File: config.mk
export PLATFORM = ihp-sg13g2
export DESIGN_NAME = rx_iod_lane_align_ctrl
export DESIGN_NICKNAME = d
export VERILOG_FILES = /design/src/rtl/rx_iod_lane_align_ctrl.sv
export SDC_FILE = /design/constraint.sdc
export NUM_CORES = 1
export LEC_CHECK = 0
export ABC_AREA = 1
export CAP_MARGIN = 20
export CORE_UTILIZATION = 51
export DETAILED_ROUTE_END_ITERATION = 8
export DONT_BUFFER_PORTS = 1
export PLACE_DENSITY = 0.66
export REMOVE_ABC_BUFFERS = 1
export SETUP_SLACK_MARGIN = 0.4
export SYNTH_ARGS = -nofsm -noshare
export SYNTH_HDL_FRONTEND = slang
export SYNTH_SLANG_ARGS = --single-unit
File: constraint.sdc
create_clock -name FAB_CLK -period 4.7 [get_ports FAB_CLK]
set_input_delay 0 -clock FAB_CLK [delete_from_list [all_inputs] [get_ports FAB_CLK]]
set_output_delay 0 -clock FAB_CLK [all_outputs]
set_load 0.03 [all_outputs]
File: src/rtl/rx_iod_lane_align_ctrl.sv
// rx_iod_lane_align_ctrl
// ----------------------
// Receive-lane training engine for a bank of RX IOD lanes with dynamic delay
// lines and eye monitors. Lanes are trained one after another. For each lane
// the engine sweeps the delay line from tap 0 upwards and samples the eye
// monitor flags at every tap. It records the longest clean window, then
// steps the delay back down to the centre of that window. A lane whose best
// window is shorter than MIN_EYE is flagged in TRAIN_ERR and reloaded to
// tap 0.
//
// Optional feature macro: RX_ALIGN_TRACK_EN. When it is defined, the DONE
// state services the passing lanes round-robin and nudges each one by a
// single tap towards the eye centre, following EARLY/LATE.
//
// Ports:
//   FAB_CLK                  sole clock
//   ARST_N                   asynchronous active-low reset
//   START                    1-cycle pulse that starts training (ignored while BUSY)
//   EYE_MONITOR_EARLY/LATE   per-lane eye monitor flags
//   DELAY_LINE_OUT_OF_RANGE  per-lane delay range limit
//   DELAY_LINE_MOVE          per-lane 1-cycle tap move pulse
//   DELAY_LINE_DIRECTION     per-lane direction (1 = increment); held between pulses
//   DELAY_LINE_LOAD          per-lane 1-cycle reload-to-tap-0 pulse
//   EYE_MONITOR_CLEAR_FLAGS  per-lane 1-cycle flag clear
//   BUSY                     training in progress
//   TRAIN_DONE               all lanes trained
//   TRAIN_ERR                per-lane "window shorter than MIN_EYE"
//   TAP_VAL                  current tap per lane, lane n at [n*TAP_W +: TAP_W]
module rx_iod_lane_align_ctrl #(
    parameter int LANES      = 2,
    parameter int TAP_W      = 7,
    parameter int SETTLE_CYC = 8,
    parameter int MIN_EYE    = 4
) (
    input  logic                   FAB_CLK,
    input  logic                   ARST_N,
    input  logic                   START,
    input  logic [LANES-1:0]       EYE_MONITOR_EARLY,
    input  logic [LANES-1:0]       EYE_MONITOR_LATE,
    input  logic [LANES-1:0]       DELAY_LINE_OUT_OF_RANGE,
    output logic [LANES-1:0]       DELAY_LINE_MOVE,
    output logic [LANES-1:0]       DELAY_LINE_DIRECTION,
    output logic [LANES-1:0]       DELAY_LINE_LOAD,
    output logic [LANES-1:0]       EYE_MONITOR_CLEAR_FLAGS,
    output logic                   BUSY,
    output logic                   TRAIN_DONE,
    output logic [LANES-1:0]       TRAIN_ERR,
    output logic [LANES*TAP_W-1:0] TAP_VAL
);

    localparam int LANE_W = (LANES > 1) ? $clog2(LANES) : 1;
    localparam int CNT_W  = $clog2(SETTLE_CYC + 1);
    localparam int LEN_W  = TAP_W + 1;
    localparam logic [TAP_W-1:0] TAP_MAX = {TAP_W{1'b1}};

    typedef enum logic [3:0] {
        S_IDLE, S_LOAD, S_CLEAR, S_SETTLE, S_SAMPLE, S_STEP, S_CENTER, S_NEXT,
        S_DONE, S_TCLEAR, S_TSETTLE, S_TSAMPLE, S_TMOVE
    } state_t;

    state_t             state_q, state_d;
    logic [LANE_W-1:0]  lane_q, lane_d;
    logic [TAP_W-1:0]   tap_q [LANES];
    logic [TAP_W-1:0]   tap_d [LANES];
    logic [LEN_W-1:0]   run_len_q, run_len_d, best_len_q, best_len_d;
    logic [TAP_W-1:0]   run_start_q, run_start_d, best_start_q, best_start_d;
    logic [CNT_W-1:0]   cnt_q, cnt_d;
    logic               dir_q, dir_d;
    logic               center_ph_q, center_ph_d;
    logic               done_q, done_d;
    logic [LANES-1:0]   err_q, err_d;

    logic               move_p, load_p, clr_p, busy;
    logic [LANES-1:0]   lane_oh;
    logic [LANE_W-1:0]  lane_nxt;
    logic [TAP_W-1:0]   tap_cur;
    logic               early_cur, late_cur, oor_cur, good;
    logic [LEN_W-1:0]   run_new, target;
    logic               at_target, eye_ok;

    assign lane_oh   = LANES'(1) << lane_q;
    assign lane_nxt  = (lane_q == LANE_W'(LANES - 1)) ? '0 : lane_q + LANE_W'(1);
    assign tap_cur   = tap_q[lane_q];
    assign early_cur = EYE_MONITOR_EARLY[lane_q];
    assign late_cur  = EYE_MONITOR_LATE[lane_q];
    assign oor_cur   = DELAY_LINE_OUT_OF_RANGE[lane_q];
    assign good      = !(early_cur || late_cur || oor_cur);
    assign run_new   = good ? run_len_q + LEN_W'(1) : '0;
    assign target    = {1'b0, best_start_q} + (best_len_q >> 1);
    assign at_target = ({1'b0, tap_cur} == target);
    assign eye_ok    = (best_len_q >= LEN_W'(MIN_EYE));
    assign busy      = (state_q inside {S_LOAD, S_CLEAR, S_SETTLE, S_SAMPLE,
                                        S_STEP, S_CENTER, S_NEXT});

    always_comb begin
        state_d      = state_q;
        lane_d       = lane_q;
        tap_d        = tap_q;
        run_len_d    = run_len_q;
        best_len_d   = best_len_q;
        run_start_d  = run_start_q;
        best_start_d = best_start_q;
        cnt_d        = cnt_q;
        dir_d        = dir_q;
        center_ph_d  = center_ph_q;
        done_d       = done_q;
        err_d        = err_q;
        move_p       = 1'b0;
        load_p       = 1'b0;
        clr_p        = 1'b0;

        case (state_q)
            S_LOAD: begin
                load_p        = 1'b1;
                tap_d[lane_q] = '0;
                run_len_d     = '0;
                best_len_d    = '0;
                state_d       = S_CLEAR;
            end
            S_CLEAR: begin
                clr_p   = 1'b1;
                cnt_d   = '0;
                state_d = S_SETTLE;
            end
            S_SETTLE: begin
                if (cnt_q == CNT_W'(SETTLE_CYC - 1)) state_d = S_SAMPLE;
                else                                 cnt_d   = cnt_q + CNT_W'(1);
            end
            S_SAMPLE: begin
                run_len_d = run_new;
                if (good && run_len_q == '0) run_start_d = tap_cur;
                // Strict compare: on a tie the earlier window is kept.
                if (run_new > best_len_q) begin
                    best_len_d   = run_new;
                    best_start_d = (run_len_q == '0) ? tap_cur : run_start_q;
                end
                if (tap_cur == TAP_MAX || oor_cur) begin
                    state_d     = S_CENTER;
                    dir_d       = 1'b0;
                    center_ph_d = 1'b0;
                end else begin
                    state_d = S_STEP;
                    dir_d   = 1'b1;
                end
            end
            S_STEP: begin
                move_p        = 1'b1;
                tap_d[lane_q] = tap_cur + TAP_W'(1);
                state_d       = S_CLEAR;
            end
            S_CENTER: begin
                if (!eye_ok) begin
                    err_d[lane_q] = 1'b1;
                    load_p        = 1'b1;
                    tap_d[lane_q] = '0;
                    state_d       = S_NEXT;
                end else if (at_target) begin
                    state_d = S_NEXT;
                end else if (!center_ph_q) begin
                    // Decrement pulses alternate with an idle gap cycle.
                    move_p        = 1'b1;
                    tap_d[lane_q] = tap_cur - TAP_W'(1);
                    center_ph_d   = 1'b1;
                end else begin
                    center_ph_d = 1'b0;
                end
            end
            S_NEXT: begin
                lane_d = lane_nxt;
                if (lane_q == LANE_W'(LANES - 1)) begin
                    state_d = S_DONE;
                    done_d  = 1'b1;
                end else begin
                    state_d = S_LOAD;
                end
            end
`ifdef RX_ALIGN_TRACK_EN
            S_DONE: begin
                if (err_q[lane_q]) lane_d  = lane_nxt;
                else               state_d = S_TCLEAR;
            end
            S_TCLEAR: begin
                clr_p   = 1'b1;
                cnt_d   = '0;
                state_d = S_TSETTLE;
            end
            S_TSETTLE: begin
                if (cnt_q == CNT_W'(SETTLE_CYC - 1)) state_d = S_TSAMPLE;
                else                                 cnt_d   = cnt_q + CNT_W'(1);
            end
            S_TSAMPLE: begin
                if (early_cur && !late_cur && tap_cur != TAP_MAX && !oor_cur) begin
                    dir_d   = 1'b1;
                    state_d = S_TMOVE;
                end else if (late_cur && !early_cur && tap_cur != '0) begin
                    dir_d   = 1'b0;
                    state_d = S_TMOVE;
                end else begin
                    lane_d  = lane_nxt;
                    state_d = S_DONE;
                end
            end
            S_TMOVE: begin
                move_p        = 1'b1;
                tap_d[lane_q] = dir_q ? tap_cur + TAP_W'(1) : tap_cur - TAP_W'(1);
                lane_d        = lane_nxt;
                state_d       = S_DONE;
            end
`else
            S_DONE: state_d = S_DONE;
`endif
            default: state_d = S_IDLE;
        endcase

        // Any non-busy state (idle, done, tracking) accepts a new run.
        if (!busy && START) begin
            state_d = S_LOAD;
            lane_d  = '0;
            done_d  = 1'b0;
            err_d   = '0;
        end
    end

    always_ff @(posedge FAB_CLK or negedge ARST_N) begin
        if (!ARST_N) begin
            state_q      <= S_IDLE;
            lane_q       <= '0;
            for (int i = 0; i < LANES; i++) tap_q[i] <= '0;
            run_len_q    <= '0;
            best_len_q   <= '0;
            run_start_q  <= '0;
            best_start_q <= '0;
            cnt_q        <= '0;
            dir_q        <= 1'b0;
            center_ph_q  <= 1'b0;
            done_q       <= 1'b0;
            err_q        <= '0;
        end else begin
            state_q      <= state_d;
            lane_q       <= lane_d;
            tap_q        <= tap_d;
            run_len_q    <= run_len_d;
            best_len_q   <= best_len_d;
            run_start_q  <= run_start_d;
            best_start_q <= best_start_d;
            cnt_q        <= cnt_d;
            dir_q        <= dir_d;
            center_ph_q  <= center_ph_d;
            done_q       <= done_d;
            err_q        <= err_d;
        end
    end

    assign DELAY_LINE_MOVE         = move_p ? lane_oh : '0;
    assign DELAY_LINE_DIRECTION    = dir_q  ? lane_oh : '0;
    assign DELAY_LINE_LOAD         = load_p ? lane_oh : '0;
    assign EYE_MONITOR_CLEAR_FLAGS = clr_p  ? lane_oh : '0;
    assign BUSY                    = busy;
    assign TRAIN_DONE              = done_q;
    assign TRAIN_ERR               = err_q;

    generate
        for (genvar gi = 0; gi < LANES; gi++) begin : g_tap_val
            assign TAP_VAL[gi*TAP_W +: TAP_W] = tap_q[gi];
        end
    endgenerate

endmodule
==> metrics.txt <==
status=complete, but fails checks; violated checks=max-fanout violations; vias in the first global route=3197; proportion of power drawn by flip-flops and latches=47.3%; tightest slew margin relative to the limit=74.93%; detailed-placement wirelength estimate=8564 um; critical path arrival=2.50 ns; cell area after technology mapping=0.006644 mm2; number of rows created at floorplan=29; TritonCTS Sinks=58; vertical extent of the die=149.1 um; Metal3 demand-to-capacity share in global routing=12.59%; register bit total from synthesis=58; Metal4 layer wire length in the routed design=161 um; antenna violations before repair=0; wire length of the first global-routing pass=18790 um; die outline area=0.02224 mm2; clock transition time at the flip-flop clock pins of the worst setup and hold paths=0.03 ns; CP required=4.90 ns; Gate power share=33.1%; count of instances resized after the clock tree is built=0; Metal4 routing resource usage after global routing=0%; kind of start point of the critical path=register; clock latency reported for the late side of the worst-skew pair=0.34 ns; number of buffers created by CTS=17; Worst Path Max Fanout=8; Primary FF master, synth=sg13g2_dfrbpq_1; time the worst path needs with I/O delays and setup=2.301 ns; antenna cells=0; cell count of the worst reg-to-reg path=17; worst hold path class=in2reg; part of the total power dissipated in the clock network=19.6%; worst setup path category=reg2reg; timing endpoint of the critical path=TAP_VAL[11]; P_int=0.001365 W; combined global-route utilization of all metal layers=7.504%; number of endpoints with negative hold slack in the final report=0; routed wire length on Metal3=5397 um; well tap count=0; Setup Buffers After CTS=0; worst hold path cell count=5; Post-Route Hold Slack=0.02588 ns; pin count of the biggest net entering global routing=59; Fmax=434.6 MHz; sequential share of the synthesized area=42.76%; antenna-violating nets left=0; Yosys cell types=29; Top Usage Layer GRT=Metal2; effective utilization at floorplan=53.28%; power density over the cells=295.9 mW/mm2; GPL Wtd Cong=0.5002; synthesized area per cell=13.50 um2; net count of the finished layout=529; width of the die=149.1 um; Static Leak=368.1 nW; I/O pin count=35; most used cells in the layout excluding fill and tap cells=78 x sg13g2_nand2_1, 75 x sg13g2_inv_1, 65 x sg13g2_nor2_1, 61 x sg13g2_o21ai_1, 58 x sg13g2_dfrbpq_1; Critical Path Source=lane_q; pins over their fanout limit=1; routed wirelength normalized by instance count=22.36 um; most frequent standard cell in the layout excluding fill and tap cells=sg13g2_nand2_1; post-synthesis cell count=492; setup violators final=0; unrepaired setup endpoints after global routing=false; maximum vdd drop=0.003111 V; number of buffers added on ports=0; master cell of the clock root buffer=sg13g2_buf_4; vias per cell=5.931; clock tree from TritonCTS=done; total via count after detailed routing=3108; max-slew violations=0; reg-to-reg startpoint=lane_q; reg-to-reg slack, setup=2.40 ns; grt Metal2 use=17.99%; number of max-capacitance violations reported=0; YS warnings=1; routed length on Metal2=6159 um; number of buffers between clock root and the deepest sink=2; transition time of the tightest slew-check pin=0.6286 ns; Core ar.=0.01247 mm2; CP endpoint kind=register; Sum Neg Setup Slack=0 ns; DR DRC count=0; switch share=34.54%; total congestion overflow=0; Final Routed Wirelength=11720 um; skew final=0.004428 ns; number of H-tree levels=4; fraction of final layout cells with drive strength greater than 1=8.779%; final cycle utilization of the critical path=48.96%; Net Switching=0.0007203 W; Overall Power=0.002086 W; hold buffer count at cts=2; iteration-0 DRC count of the detailed router=145; length of the first detailed-routing pass in iterations=4; capturing point of the worst reg2reg path=TAP_VAL[11]; signed area change from the synthesized netlist to the final layout=6.090%
-- worst min path at each step --
| stage | end | slack (ns) | start |
|---|---|---|---|
| finish | dir_q | 0.03 | DELAY_LINE_OUT_OF_RANGE[0] |
| CTS | dir_q | 0.02 | DELAY_LINE_OUT_OF_RANGE[0] |
| floorplan | TAP_VAL[0] | 0.1 | ARST_N |
| global route | dir_q | 0.06 | DELAY_LINE_OUT_OF_RANGE[0] |
| detailed placement | TAP_VAL[5] | 0.12 | ARST_N |
| global placement | TAP_VAL[13] | 0.12 | ARST_N |
-- metrics by stage --
| step | area, um2 | setup WS [ns] | utilization (%) | instances |
|---|---|---|---|---|
| 4_1_cts | 6984 | 2.388 | 56.00 | 515 |
| 5_1_grt | 7049 | 2.122 | 56.53 | 524 |
| 6_report | 7049 | 2.399 | 56.53 | 524 |
| 2_1_floorplan | 6403 | 2.817 | - | 473 |
| 3_5_place_dp | 6526 | 2.405 | 52.34 | 490 |
| 3_3_place_gp | 6526 | 2.455 | 52.34 | 490 |
-- state kept, by name, summed over array words and instances (netlist names), 2 cells and up --
| register | count |
|---|---|
| state_q | 4 |
| run_start_q | 7 |
| best_len_q | 8 |
| TAP_VAL | 14 |
| TRAIN_ERR | 2 |
| run_len_q | 8 |
| best_start_q | 7 |
| cnt_q | 4 |
-- critical path, stage by stage, from the launching register on --
cell             delay, ns
sg13g2_dfrbpq_1       0.23
sg13g2_buf_1          0.16
sg13g2_buf_1          0.18
sg13g2_buf_1          0.15
sg13g2_nor2_1         0.06
sg13g2_nand2b_1       0.20
sg13g2_inv_1          0.11
sg13g2_xnor2_1        0.09
sg13g2_nor2_1         0.07
sg13g2_nand3_1        0.16
sg13g2_nand2_1        0.08
sg13g2_nand2_2        0.07
sg13g2_nand2_2        0.07
sg13g2_buf_1          0.12
sg13g2_buf_1          0.13
sg13g2_buf_1          0.17
sg13g2_nand2_1        0.08
sg13g2_o21ai_1        0.04
-- per-layer routing --
metal	vias to the layer above	part of all wire (%)
Metal1	1683	-
Metal2	1387	53
Metal3	38	46
Metal4	0	1.4
Metal5	-	0
-- power groups by stage --
stage	sequential (W)	clock, W	combinational [W]
final	0.000986	0.000408	0.000691
after floorplan	0.000979	0	0.000511
after global routing	0.00100	0.000438	0.000784
after detailed placement	0.000995	0	0.000678
after global placement	0.000993	0	0.000673
after CTS	0.000991	0.000415	0.000690
-- synthesized netlist by cell type, types with 4 or more instances --
library cell / instances / share of area [%]
sg13g2_nand2_2: 11 / 1.8
sg13g2_nor3_1: 10 / 1.4
sg13g2_dfrbpq_1: 58 / 43
sg13g2_xnor2_1: 21 / 4.6
sg13g2_a21oi_1: 19 / 2.6
sg13g2_inv_2: 5 / 0.55
sg13g2_nand4_1: 4 / 0.66
sg13g2_buf_8: 6 / 2.1
sg13g2_o21ai_1: 61 / 8.3
sg13g2_xor2_1: 6 / 1.3
sg13g2_nand2b_1: 10 / 1.4
sg13g2_buf_1: 10 / 1.1
sg13g2_nor2_2: 9 / 1.5
sg13g2_nand3_1: 11 / 1.5
sg13g2_nor2_1: 65 / 7.1
sg13g2_a221oi_1: 12 / 2.6
sg13g2_nand2_1: 78 / 8.5
sg13g2_inv_1: 69 / 5.7
sg13g2_or3_1: 4 / 0.76
sg13g2_nor2b_1: 4 / 0.55
-- kinds of logic (layout without fill, tap and decap cells) --
group | Yosys count | count (layout) | synth area share, %
XOR/XNOR | 27 | 27 | 5.899
AND/OR/NAND/NOR | 214 | 214 | 26.52
buffers and inverters | 94 | 126 | 9.995
flip-flops | 58 | 58 | 42.76
AO/OA/AOI/OAI | 99 | 99 | 14.83
-- cell type report --
type / instances / area [um2]
sequential: 58 / 2841
clock inverter: 6 / 32.66
timing repair buffer: 28 / 221.4
inverter: 75 / 422.8
fill: 717 / 5421
clock buffer: 17 / 391.9
multi-input combinational: 340 / 3139
(Power assumes the default switching activity.)
